`src/rtl/mul_rr_sched_pkg.sv`:
```
// Shared types and sizing helpers for the round-robin multiply scheduler.
// Exports the FSM state encoding and width helpers for the requester ID
// and for the bit-index produced by the lowest-set-bit encoder.
package mul_rr_sched_pkg;

    typedef enum logic [1:0] {
        IDLE = 2'd0,
        RUN  = 2'd1,
        DONE = 2'd2
    } state_t;

    // Requester ID width: clog2(n), but never narrower than one bit.
    function automatic int calc_idw(input int n);
        return (n > 1) ? $clog2(n) : 1;
    endfunction

    // Width needed to name one bit position of a w-bit operand.
    function automatic int calc_kw(input int w);
        return (w > 1) ? $clog2(w) : 1;
    endfunction

endpackage

```
`src/rtl/mul_rr_sched_lsb_index.sv`:
```
// Combinational lowest-set-bit encoder.
// Ports: vec (W bits in), idx (index of lowest set bit, 0 when vec is 0),
//        zero (high when vec has no bits set).
module mul_rr_sched_lsb_index
    import mul_rr_sched_pkg::*;
#(
    parameter int W  = 4,
    parameter int KW = calc_kw(W)
) (
    input  logic [W-1:0]  vec,
    output logic [KW-1:0] idx,
    output logic          zero
);

    // Scan from the top down so the lowest set bit is the last one written.
    always_comb begin
        idx  = '0;
        zero = (vec == '0);
        for (int i = W - 1; i >= 0; i--) begin
            if (vec[i]) begin
                idx = KW'(i);
            end
        end
    end

endmodule

```
`src/rtl/mul_rr_sched.sv`:
```
// Round-robin scheduler sharing one zero-skipping shift-and-add multiplier
// between N_REQ requesters; returns product plus owner ID on valid/ready.
// Ports: clk, rst (async active-low), req/a_in/b_in per requester, gnt
//        (one-hot, combinational), busy, out_valid/out_ready/out_id/product.
module mul_rr_sched
    import mul_rr_sched_pkg::*;
#(
    parameter int N_REQ = 2,
    parameter int W     = 4,
    parameter int IDW   = calc_idw(N_REQ)
) (
    input  logic               clk,
    input  logic               rst,
    input  logic [N_REQ-1:0]   req,
    input  logic [N_REQ*W-1:0] a_in,
    input  logic [N_REQ*W-1:0] b_in,
    output logic [N_REQ-1:0]   gnt,
    output logic               busy,
    output logic               out_valid,
    input  logic               out_ready,
    output logic [IDW-1:0]     out_id,
    output logic [2*W-1:0]     product
);

    localparam int KW = calc_kw(W);

    state_t           state;
    logic [W-1:0]     a_reg;
    logic [W-1:0]     rem;
    logic [2*W-1:0]   acc;
    logic [IDW-1:0]   id;
    logic [IDW-1:0]   ptr;

    logic [IDW-1:0]   win;
    logic             win_found;
    logic [W-1:0]     a_sel;
    logic [W-1:0]     b_sel;
    logic [KW-1:0]    k;
    logic             rem_zero;
    logic [2*W-1:0]   a_wide;

    // Rotating-priority search: start just after the last winner and wrap.
    always_comb begin
        win       = '0;
        win_found = 1'b0;
        for (int off = 1; off <= N_REQ; off++) begin
            int cand;
            cand = int'(ptr) + off;
            if (cand >= N_REQ) begin
                cand = cand - N_REQ;
            end
            if (!win_found && req[IDW'(cand)]) begin
                win_found = 1'b1;
                win       = IDW'(cand);
            end
        end
    end

    // Grant only from IDLE and never while reset is applied, so a grant can
    // never be shown for an edge that will not capture the operands.
    always_comb begin
        gnt = '0;
        if (rst && (state == IDLE) && win_found) begin
            gnt[win] = 1'b1;
        end
    end

    always_comb begin
        a_sel = '0;
        b_sel = '0;
        for (int i = 0; i < N_REQ; i++) begin
            if (win == IDW'(i)) begin
                a_sel = a_in[i*W +: W];
                b_sel = b_in[i*W +: W];
            end
        end
    end

    mul_rr_sched_lsb_index #(
        .W  (W),
        .KW (KW)
    ) u_lsb_index (
        .vec  (rem),
        .idx  (k),
        .zero (rem_zero)
    );

    // The shift uses the absolute bit position in the original multiplier,
    // so the multiplicand register never moves and no running shift exists.
    assign a_wide = {{W{1'b0}}, a_reg};

    always_ff @(posedge clk or negedge rst) begin
        if (!rst) begin
            state     <= IDLE;
            a_reg     <= '0;
            rem       <= '0;
            acc       <= '0;
            id        <= '0;
            ptr       <= IDW'(N_REQ - 1);
            busy      <= 1'b0;
            out_valid <= 1'b0;
            out_id    <= '0;
            product   <= '0;
        end else begin
            case (state)
                IDLE: begin
                    if (win_found) begin
                        a_reg <= a_sel;
                        rem   <= b_sel;
                        acc   <= '0;
                        id    <= win;
                        ptr   <= win;
                        busy  <= 1'b1;
                        state <= RUN;
                    end
                end
                RUN: begin
                    if (rem_zero) begin
                        product   <= acc;
                        out_id    <= id;
                        out_valid <= 1'b1;
                        state     <= DONE;
                    end else begin
                        // Cannot overflow: the sum never exceeds (2^W-1)^2.
                        acc <= acc + (a_wide << k);
                        rem <= rem & ~(W'(1) << k);
                    end
                end
                DONE: begin
                    if (out_ready) begin
                        out_valid <= 1'b0;
                        busy      <= 1'b0;
                        state     <= IDLE;
                    end
                end
                default: begin
                    state <= IDLE;
                end
            endcase
        end
    end

endmodule

```
`config.mk`:
```
export PLATFORM = asap7
export DESIGN_NAME = mul_rr_sched
export DESIGN_NICKNAME = d
export VERILOG_FILES = /design/src/rtl/mul_rr_sched_pkg.sv /design/src/rtl/mul_rr_sched_lsb_index.sv /design/src/rtl/mul_rr_sched.sv
export SDC_FILE = /design/constraint.sdc
export NUM_CORES = 1
export LEC_CHECK = 0
export BUFFER_PORTS_ARGS = -buffer_cell BUFx4_ASAP7_75t_R
export CAP_MARGIN = 15
export CORE_MARGIN = 1.5
export CORE_UTILIZATION = 31
export CORNER = BC
export DETAILED_ROUTE_END_ITERATION = 8
export PLACE_DENSITY = 0.6
export RECOVER_POWER = 50
export SYNTH_ARGS = -nofsm -noshare
export SYNTH_HDL_FRONTEND = slang
export SYNTH_SLANG_ARGS = --single-unit
```
`constraint.sdc`:
```
# times in ps, capacitances in fF
create_clock -name clk -period 260 [get_ports clk]
set_input_delay 13 -clock clk [delete_from_list [all_inputs] [get_ports clk]]
set_output_delay 13 -clock clk [all_outputs]
set_load 5 [all_outputs]
```
==> reports/summary.md, run 1 <==
Once the clock tree was built, the resizer swapped 0 gates to a different size. The first routing iteration left 56 violations. Counting the fill cells in the layout gives 523.

The post-place instance area was 39.3 um2; the estimated wirelength of the detail-placed design was 478 um. The number of global-route vias before repair came out at 2,216. Class of the worst hold path: input port to asynchronous set/reset pin. The number of endpoints with negative hold slack in the final report is 0, and the cell row count is 36. The register bit count reported by yosys is 31. The finished cells cover 40.7 um2. The run gives 2 as the CTS H-tree depth. The detailed-route wire length per cell works out to 1.56 um. The clock-pin slew on the worst setup and hold paths was 23 ps.

Cell type with the highest aggregate area in the netlist: DFFASRHQNx1_ASAP7_75t_R. Final net count: 344. The routed wire length was 618 um. The checks that failed: negative setup slack. The required time at the worst-slack endpoint is 286 ps, and the full die area is 172 um2. The run gives 22.1 nW as the leakage power of the design.

The worst setup path is captured at a flip-flop. After global routing the overflow that remains totals 0. By area the synthesized netlist is led by DFFASRHQNx1_ASAP7_75t_R (37%), OA21x2_ASAP7_75t_R (6.8%), AO21x1_ASAP7_75t_R (6.1%), NAND2x1_ASAP7_75t_R (5.2%), OR3x1_ASAP7_75t_R (3.9%). The sequential cell area was 11.8 um2. Across the run, the number of max-cap violations was 0. Dominant synthesized flop cell: DFFASRHQNx1_ASAP7_75t_R. The clock insertion delay at the later pin of the skew report was 38 ps. The actual transition at the worst max-transition pin is 99.7 ps.

Averaged over all synthesized cells, the footprint is 0.134 um2. The logs give 97.6 um2 for the placeable core area and -5 ps for the reg-to-reg setup timing slack. In the routed layout, each cell is associated on average with a via count of 6.07. After layout, the minimum clock period comes to 265 ps. From synthesis to final layout, the design area changed by 28.4%. The synthesis warning total is 1. For this design the top-level I/O count stands at 34. Type of the worst setup path: flip-flop to flip-flop. The die is 13.1 um tall. The peak supply drop is 0.00960 V. Slack of the critical path: -4.70 ps. The most frequent cell after synthesis was DFFASRHQNx1_ASAP7_75t_R. The post-route netlist has 43.3% of its cells at a drive strength greater than 1.

The flow ran to the end, but the final reports show violations. Global routing consumed, on the M2 layer, 10.4% of the routing resources. STA puts the critical path data arrival time at 290 ps. The first global-routing pass estimated 1000 um of wire. The mapped netlist covers 31.7 um2. Global routing consumed, on the M4 layer, 2.26% of the routing resources.

The final critical-path share of the clock period is 102%, and the global placement routability congestion is 0.542. For the sequential share of the synthesized area, the log shows 37.1%. The run gives 3.78 GHz as the timing-limited maximum frequency. STA classifies the critical path startpoint as a flip-flop.

The count of nets left with antenna violations once routing finished came out at 0. The count of pins over their slew limit came out at 0. After synthesis, the share of flip-flops with an asynchronous set or reset is 100%. Setup violations remaining at the end of the flow were counted as 2. The distinct cell type count after synthesis was 38; the horizontal die dimension was 13.1 um.

The largest net degree at the start of global routing was 31; the total power density per cell area was 42,200 mW/mm2. Summing all multi-input logic gate instances after layout gives 17.4 um2. Synthesis handed over a netlist of 236 instances. Measured against its own limit, the worst slew margin works out to 68.8%.

For the initial core utilization, the log shows 32.4%. The placed cell count was 380. Setup repair after global routing could not meet its margin everywhere.

The clock tree root buffer cell is BUFx2_ASAP7_75t_R. Across all layers, the routed design uses 2,398 vias. The tools report the M3 usage as 8.41%.

For this run, design rule violations remaining after detail routing come to 0. The number of clock buffers added by TritonCTS is 5. The logs give 0 for the number of antenna repair diodes and 3.46 ps for the clock tree skew after final layout. The first TritonRoute pass finished after 3 iterations. For the overall global routing resource usage, the log shows 4.54%.

Buffers placed on the I/O ports in this run total 32. The tree built by TritonCTS fans out to 31 sinks. TritonCTS built the clock tree. The share of Yosys cell area claimed by the top area cell type works out to 37.1%. In the final layout, the registers with the most flip-flops are acc x8, product x8.

In this run the worst path has a maximum fanout of 5. For the number of standard cells in the layout, taps in and fillers out, the log shows 395. By count the netlist is led by DFFASRHQNx1_ASAP7_75t_R (31), INVx1_ASAP7_75t_R (25), AO21x1_ASAP7_75t_R (22). Most utilized layer in the global route result: M2. The tools report the buffer levels on the longest clock path as 2.
[worst max-delay path, cell delays in order, from the launching register on]
cell	delay, ps
DFFASRHQNx1_ASAP7_75t_R	54
INVx2_ASAP7_75t_R	13
AO21x1_ASAP7_75t_R	16
AND3x1_ASAP7_75t_R	20
OR2x2_ASAP7_75t_R	17
NOR2x1_ASAP7_75t_R	10
FAx1_ASAP7_75t_R	23
MAJx2_ASAP7_75t_R	22
MAJx2_ASAP7_75t_R	24
AND2x2_ASAP7_75t_R	17
OA31x2_ASAP7_75t_R	19
OA22x2_ASAP7_75t_R	16
[cell families (layout without fill, tap and decap cells)]
logic type	count (synthesis)	in the layout	share of synthesized area, %
AO/OA/AOI/OAI	78	78	28.3
buffers and inverters	42	99	7.78
XOR/XNOR	6	6	3.04
adder cells (fa/ha/maj)	3	3	1.47
AND/OR/NAND/NOR	75	75	22.2
flip-flops	31	31	37.1
other	1	31	0.138
[layout by cell type, fill, tap and decap left out, types with 5 or more instances in the layout]
cell and n:
AOI21x1_ASAP7_75t_R 5, OA211x2_ASAP7_75t_R 9, DFFASRHQNx1_ASAP7_75t_R 31, TIEHIx1_ASAP7_75t_R 31, BUFx2_ASAP7_75t_R 11, AND2x2_ASAP7_75t_R 12
INVx1_ASAP7_75t_R 25, BUFx3_ASAP7_75t_R 25, OA21x2_ASAP7_75t_R 21, NOR2x1_ASAP7_75t_R 6, AO21x1_ASAP7_75t_R 22, BUFx4_ASAP7_75t_R 32
NAND2x1_ASAP7_75t_R 19, AND3x1_ASAP7_75t_R 11, OR3x1_ASAP7_75t_R 14, OA22x2_ASAP7_75t_R 6
[cell type report]
cell class / instances / share of cell area (%)
tie: 31 / 3.33
inverter: 28 / 3.19
tap: 72 / 5.16
clock buffer: 8 / 1.94
timing repair buffer: 63 / 14.7
sequential: 31 / 28.9
multi-input combinational: 162 / 42.8
[path summary, 6_finish.rpt]
kind                              start          to  cells after the start
max in group asynchronous           rst  product[0]                      5
worst min register to register   acc[7]  product[7]                      2
worst max register to register   rem[1]      acc[6]                     11
worst min-delay path                rst         ptr                      4
worst max-delay path             rem[1]      acc[6]                     11
min in group clk                b_in[0]      rem[0]                      3
[power breakdown]
part / leakage, nW / internal (mW) / switching, mW
Clock: 0.565 / 0.0651 / 0.0631
Sequential: 3.59 / 0.304 / 0.0943
Combinational: 17.9 / 0.622 / 0.570
[stage by stage]
step	setup WS (ps)	TNS [ps]	hold slack [ps]	util (%)	power, mW
6_report	-4.70	-7.78	1.89	41.7	1.72
3_3_place_gp	1.90	0	26.8	40.3	1.57
2_1_floorplan	-11.6	-11.6	-12.8	-	1.36
3_5_place_dp	-0.627	-0.627	26.5	40.3	1.58
5_1_grt	-10.7	-24.3	1.50	41.7	1.78
4_1_cts	-3.02	-5.72	1.60	41.6	1.72
[repair_timing]
action | CTS | global route
pin swaps | 2 | 4
setup buffers | 1 | 1
hold endpoints to repair | 32 | 0
setup endpoints to repair | 3 | 3
hold buffers | 5 | 0
[layer usage]
| metal | routed length [um] | up-vias |
|---|---|---|
| M7 | 0 | - |
| M6 | 0 | 0 |
| M5 | 15 | 0 |
| M4 | 54 | 16 |
| M3 | 284 | 84 |
| M2 | 264 | 1342 |
| M1 | - | 956 |
Note: power is estimated with default switching activity, not from simulation.
==> run 2, diff against run 1 <==
CORE_UTILIZATION = 48   (was 31)
PLACE_DENSITY = 0.81   (was 0.6)
==> run 2 against run 1 <==
The run still ends with negative setup slack unresolved. Clock power barely moved. Die area fell by 28%. Count of clock-buffer cells in the layout fell by 1. Critical path depth did not move. Core utilization rose by 23 points. Combinational power rose by 5%. Final cell count fell by 1.5%. Non-clock buffer count rose by 9. Via count rose by 3.2%. Global-route usage rose by 1.7 points. First-iteration DRC count rose by 29%. Critical path type unchanged. Largest cell class unchanged.
==> reports/summary.md, run 2 (synthesized netlist as in run 1, its figures left out) <==
The highest-delay cell along the critical path is DFFASRHQNx1_ASAP7_75t_R. The timing-limited maximum frequency was 3.78 GHz; the overall global routing resource usage was 6.21%. The number of CTS-inserted buffers is 5.

In the final layout, the registers with the most flip-flops are acc x8, product x8. From synthesis to final layout, the design area changed by 29.7%. The top layer used by detailed routing was M5. The worst setup path is captured at a flip-flop.

TritonCTS built the clock tree. Walking the worst path, the cells encountered are INVx3 > AO21x1 > AND3x1 > OR2x2 > NOR2x1 > FAx1 > MAJx2 > MAJx2 > AND2x2 > OA31x2 > OA22x2. The routed design could run at a clock period as short as 265 ps.

The run gives 0 as the number of antenna repair diodes. The number of optimization iterations in the first detailed-route pass came out at 3. For this design the ratio of total power to cell area is 43,200 mW/mm2. Of all nets on the critical path, the largest fanout is 5. The tree built by TritonCTS fans out to 31 sinks. On the worst path, the slowest cell contributes a delay of 51 ps. In the layout the commonest cells are BUFx3_ASAP7_75t_R (33), BUFx4_ASAP7_75t_R (32), DFFASRHQNx1_ASAP7_75t_R (31), TIEHIx1_ASAP7_75t_R (31), INVx1_ASAP7_75t_R (25). The horizontal die dimension works out to 11.1 um. Buffers placed on the I/O ports in this run total 32. Actual transition at the worst max-transition pin: 85.3 ps.

The count of pins over their slew limit was 0. Counting stages on the worst path, the most repeated cell is MAJx2_ASAP7_75t_R. The die is 11.1 um tall. The routed wire length was 621 um. The type of the worst setup path is flip-flop to flip-flop.

Row generation in the floorplan step produced 29 rows. The worst hold path terminates at rem[0]. Once detailed placement completed, the half-perimeter wirelength came to 460 um.

Leaving out fill and tap cells, the most frequent cell in the layout is BUFx3_ASAP7_75t_R. The detailed-route DRC error count is 0, and the clock-pin slew on the worst setup and hold paths is 22 ps. The required time at the worst-slack endpoint was 285 ps; the number of vias per cell after detailed routing was 6.36. The tools report the core occupancy in the finished layout as 64.8%.

Wire length of the first global-routing pass: 1020 um. The run gives 34 as the I/O pin count. Peak supply drop: 0.00901 V. The reg-to-reg setup timing slack was -5 ps; the initial core utilization was 49.9%.

The full die area is 124 um2. The tools report the start of the worst register-to-register path as rem[3]. The fraction of layout cells with a size suffix above 1 works out to 44.7%. Setup repair after global routing could not meet its margin everywhere. Class of the worst hold path: input port to flip-flop. The instance count along the most critical hold path was 3. STA classifies the critical path startpoint as a flip-flop. The total overflow left after global routing is 0. Setup violations remaining at the end of the flow were counted as 4.

The detailed-route via count was 2,474. The final critical-path share of the clock period came out at 102%. After floorplanning, the core was sized to cover 63.4 um2. The detailed router put a total of 219 um of wire on M2. The number of endpoints with negative hold slack in the final report came out at 0.

The flow ran to the end, but the final reports show violations. The depth of the most critical reg-to-reg path is 11. Tracing the worst setup path back leads to its startpoint at rem[3]. After detailed routing, the average wire length per cell comes to 1.60 um. The clock tree skew after final layout was 2.85 ps. The wire length on M3 is 312 um, and the count of routing violations after the opening detailed-route iteration is 72. The cell sitting at the root of the clock tree is a BUFx2_ASAP7_75t_R.

Entering global routing, the biggest net connects 27 pins. Hold timing on the final database bottoms out at a slack of 3.21 ps. Measured against its own limit, the worst slew margin works out to 73.3%. Capture instance of the worst register-to-register path: acc[6].

Buffer levels on the longest clock path: 2. The startpoint identified for the worst hold timing path is b_in[0]. The tools report the number of global-route vias before repair as 2,347. In this design, the largest share of critical-path delay is due to adder cells. The antenna violation net count after detailed routing is 0. The analysis attributes to cell leakage a power of 23.0 nW.

The final net count was 353. The total buffers and inverters traversed by the critical path was 1; the critical path arrival was 289 ps. The clock insertion delay at the later pin of the skew report was 37 ps. The total length of routed M4 wires is 71 um, and the CTS H-tree depth is 2.

The slack of the critical path is -4.57 ps, and the number of max-cap violations is 0. The final reports fail on negative setup slack. For the global placement routability congestion, the log shows 0.526.
run 2: cell types whose count changed in the layout (fill, tap and decap cells not counted), sizes merged:
| cell | change |
|---|---|
| BUF | +8 |
run 2: per-stage QoR:
step | instances | setup WS [ps] | setup TNS, ps | cell area (um2) | total power, mW
2_1_floorplan | 266 | -11.6 | -11.6 | 33.0 | 1.36
3_3_place_gp | 368 | 0.417 | 0 | 39.1 | 1.57
3_5_place_dp | 368 | -0.844 | -1.54 | 39.1 | 1.59
4_1_cts | 385 | -4.38 | -6.01 | 40.7 | 1.74
5_1_grt | 389 | -11.0 | -38.8 | 41.1 | 1.83
6_report | 389 | -4.57 | -12.8 | 41.1 | 1.77
run 2: layer usage:
| metal | vias up | GRT usage, % |
|---|---|---|
| M7 | - | 0 |
| M6 | 0 | 0 |
| M5 | 0 | 1.61 |
| M4 | 22 | 2.73 |
| M3 | 143 | 12.7 |
| M2 | 1335 | 13.0 |
| M1 | 974 | - |
run 2: worst min-delay path: stages:
cell and delay (ps):
BUFx4_ASAP7_75t_R 15, AO21x1_ASAP7_75t_R 13, AO21x1_ASAP7_75t_R 13
run 2: cell type report:
| type | count | area [um2] |
|---|---|---|
| fill | 331 | 22.3 |
| clock buffer | 7 | 0.773 |
| multi-input combinational | 162 | 17.4 |
| tap | 58 | 1.69 |
| sequential | 31 | 11.8 |
| timing repair buffer | 72 | 6.81 |
| tie | 31 | 1.36 |
| inverter | 28 | 1.30 |
run 2: timing repair:
| item | in CTS | in global routing |
|---|---|---|
| pin swaps | 5 | 13 |
| setup buffers | 5 | 4 |
| endpoints found under the hold margin | 32 | 0 |
| endpoints found under the setup margin | 3 | 4 |
| hold buffers | 5 | 0 |
| gates resized for setup | 0 | 1 |
run 2: power by group:
group	switching (mW)	leakage (nW)	internal (mW)
combinational	0.595	18.8	0.658
clock	0.0610	0.598	0.0690
sequential	0.0882	3.59	0.304
run 2: how the worst max path moves through the flow:
stage / end / slack [ps] / cells past startpoint
6_report: acc[6] / -5 / 11
3_5_place_dp: acc[6] / -0.8 / 11
4_1_cts: acc[6] / -4 / 11
3_3_place_gp: acc[6] / 0.4 / 11
2_1_floorplan: acc[6] / -12 / 11
5_1_grt: acc[6] / -11 / 11
==> run 3, diff against run 2 <==
PLACE_DENSITY = 0.78   (was 0.81)
clock period = 290 ps   (was 260 ps; I/O delays follow)
==> run 3 against run 2 <==
The run now ends clean. Combinational power down 20%. Via count shrank 6.6%. Clock power decreased by 10%. Clock skew fell by 0.063 ps. Non-clock buffer count shrank 26. Final area shrank 5.7%. Critical path type unchanged. Largest cell class unchanged. Largest power group unchanged.
==> reports/summary.md, run 3 (synthesized netlist as in run 1, its figures left out) <==
The flow ran to the end, and the final reports show no timing, DRC or antenna violations. In the layout the commonest cells are DFFASRHQNx1_ASAP7_75t_R (31), TIEHIx1_ASAP7_75t_R (31), BUFx4_ASAP7_75t_R (31), INVx1_ASAP7_75t_R (25), AO21x1_ASAP7_75t_R (22). The clock tree synthesis step divided the H-tree into 2 levels.

Clock-pin slew was measured on the worst setup and hold paths at 22 ps. The net switching power was 637 uW. Summed over all layers, the routed wires come to 577 um. Global routing used 5.88% of the available tracks. The total internal power was 838 uW; the number of global-route vias before repair was 2,094. The depth of the most critical reg-to-reg path was 11. The start of the worst register-to-register path was rem[1]. The detailed-route DRC error count came out at 0.

For the wire length of the first global-routing pass, the log shows 959 um. The number of optimization iterations in the first detailed-route pass is 4, and the relative slew slack is 61.4%. Total power for the finished layout comes to 1.48 mW. In the final timing run, aggregate negative setup slack is 0 ps. The total of endpoints with negative setup slack in the final report is 0. Once layout is complete, the utilization of the core stands at 61.1%. Of the total power, registers draw 24.6%.

The combinational group share of total power came out at 67.5%. Of all nets on the critical path, the largest fanout is 5. The final critical-path share of the clock period came out at 96.2%. The setup path with the least slack is of type flip-flop to flip-flop.

The endpoint identified for the worst register-to-register timing path is acc[6]. The global placement routability congestion is 0.520. The tools report the required time at the worst-slack endpoint as 315 ps. The top cell family by delay on the critical path was adder cells. The total power density per cell area works out to 38,100 mW/mm2. The tools report the worst hold-check slack as 4.64 ps. The most numerous cell type found on the critical path is MAJx2_ASAP7_75t_R.

For hold timing, the worst endpoint is rem[0]. Net switching is 43.2% of the power. The critical path arrival is 304 ps.

For the clock insertion delay at the later pin of the skew report, the log shows 37 ps. The run gives 49.9% as the initial core utilization. The worst setup path is launched from a flip-flop. In this design, the stage delay of the slowest critical-path cell is 54 ps. In this run the horizontal extent of the chip is 11.1 um. The post-route netlist has 40.0% of its cells at a drive strength greater than 1.

In this run the worst setup path begins at rem[1]. For the peak supply drop, the log shows 0.00742 V. In this run the count of I/O pins placed on the die edge is 34. The largest registers in the layout are acc x8, product x8.

Setup repair after global routing left no endpoint under its margin. In this run, the number of DRC markers left after iteration 0 of detailed routing was 68. The die covers 124 um2. Traced cell by cell, the critical path runs through INVx2 > AO21x1 > AND3x1 > OR2x2 > NOR2x1 > FAx1 > MAJx2 > MAJx2 > AND2x2 > OA31x2 > OA22x2.

TritonCTS created 5 clock buffers. The tools report the worst min-delay path startpoint as b_in[0]. The worst hold path passes through 3 cells. The final net count was 327.

In this run, post-CTS repair resized a total of 0 instances. The class of the worst hold path was input port to flip-flop. TritonCTS built the clock tree. The floorplan step set the die height to 11.1 um.

For flop-to-flop paths, the worst setup slack is 11 ps. The worst setup path is captured at a flip-flop. From synthesis to final layout, the design area changed by 22.3%.

The logs give 0 for the number of endpoints with negative hold slack in the final report and 3.58 GHz for the timing-limited maximum frequency. The longest clock path from root to sink contains 2 buffers. The repair_antennas step left the layout with diodes totalling 0. The tools report the cell row count as 29. The number of vias per cell after detailed routing was 6.37; the placeable core area was 63.4 um2.

The run gives 0 as the number of max-cap violations. Port buffering added 32 buffers. Among all stages on the critical path, the largest delay is contributed by DFFASRHQNx1_ASAP7_75t_R.

The largest net degree at the start of global routing came out at 21. The tools report the relative contribution of the clock network to total power as 7.9%. In this run the static leakage power is 20.5 nW. The count of nets left with antenna violations once routing finished came out at 0.

Clock tree skew after final layout: 2.78 ps. Detailed routing inserted a total of 2,311 vias. The root buffer cell chosen for the clock tree is BUFx2_ASAP7_75t_R.

The run gives 0 as the overflow left after global routing. The estimated wirelength of the detail-placed design is 437 um, and the total buffers and inverters traversed by the critical path is 1. Count of pins over their slew limit: 0.

The time the worst path needs with I/O delays and setup works out to 279 ps. After detailed routing, the average wire length per cell comes to 1.59 um. Clock net sink count: 31. At the pin with the least slew margin, the transition time is 123 ps.
[run 3: power groups by stage]
stage	logic, mW	clock network (mW)	registers, mW
2_1_floorplan	0.886	0	0.332
3_3_place_gp	0.973	0	0.372
3_5_place_dp	0.982	0	0.374
4_1_cts	0.985	0.119	0.369
5_1_grt	1.04	0.124	0.369
6_report	0.996	0.117	0.363
[run 3: worst max path at each step]
stage	endpoint	slack [ps]	cells past startpoint
6_report	acc[6]	11	11
5_1_grt	acc[6]	4	11
4_1_cts	acc[6]	8	10
3_5_place_dp	acc[6]	12	10
3_3_place_gp	acc[6]	14	10
2_1_floorplan	acc[6]	8	11
[run 3: routing by layer]
metal  part of all wire (%)  wire [um]  GRT usage [%]
M7                        0          0              0
M6                        0          0              0
M5                      3.1         18           1.91
M4                      9.4         54           2.73
M3                       46        266           11.0
M2                       41        237           13.1
[run 3: final cells by class]
type	count	area, um2
well taps	58	1.69
fillers	349	24.7
flip-flops and latches	31	11.8
multi-input cells	162	17.4
clock buffers	7	0.773
tie cells	31	1.36
inverters	28	1.30
repair buffers	46	4.46
[run 3: what timing repair did]
| item | in CTS | in global routing |
|---|---|---|
| endpoints found under the setup margin | 0 | 1 |
| hold buffers | 4 | 0 |
| setup buffers | 0 | 1 |
| hold endpoints to repair | 32 | 0 |
[run 3: tightest hold or removal path, cell delays in order]
cell and delay (ps):
BUFx4_ASAP7_75t_R 15, AO21x1_ASAP7_75t_R 13, AO21x1_ASAP7_75t_R 13
[run 3: stage by stage]
step / cell area [um2] / setup WS [ps] / std cells
finish: 38.7 / 11.0 / 363
global route: 38.7 / 3.54 / 363
CTS: 38.6 / 8.34 / 362
detailed placement: 37.6 / 12.5 / 351
global placement: 37.6 / 13.7 / 351
floorplan: 33.0 / 7.72 / 266
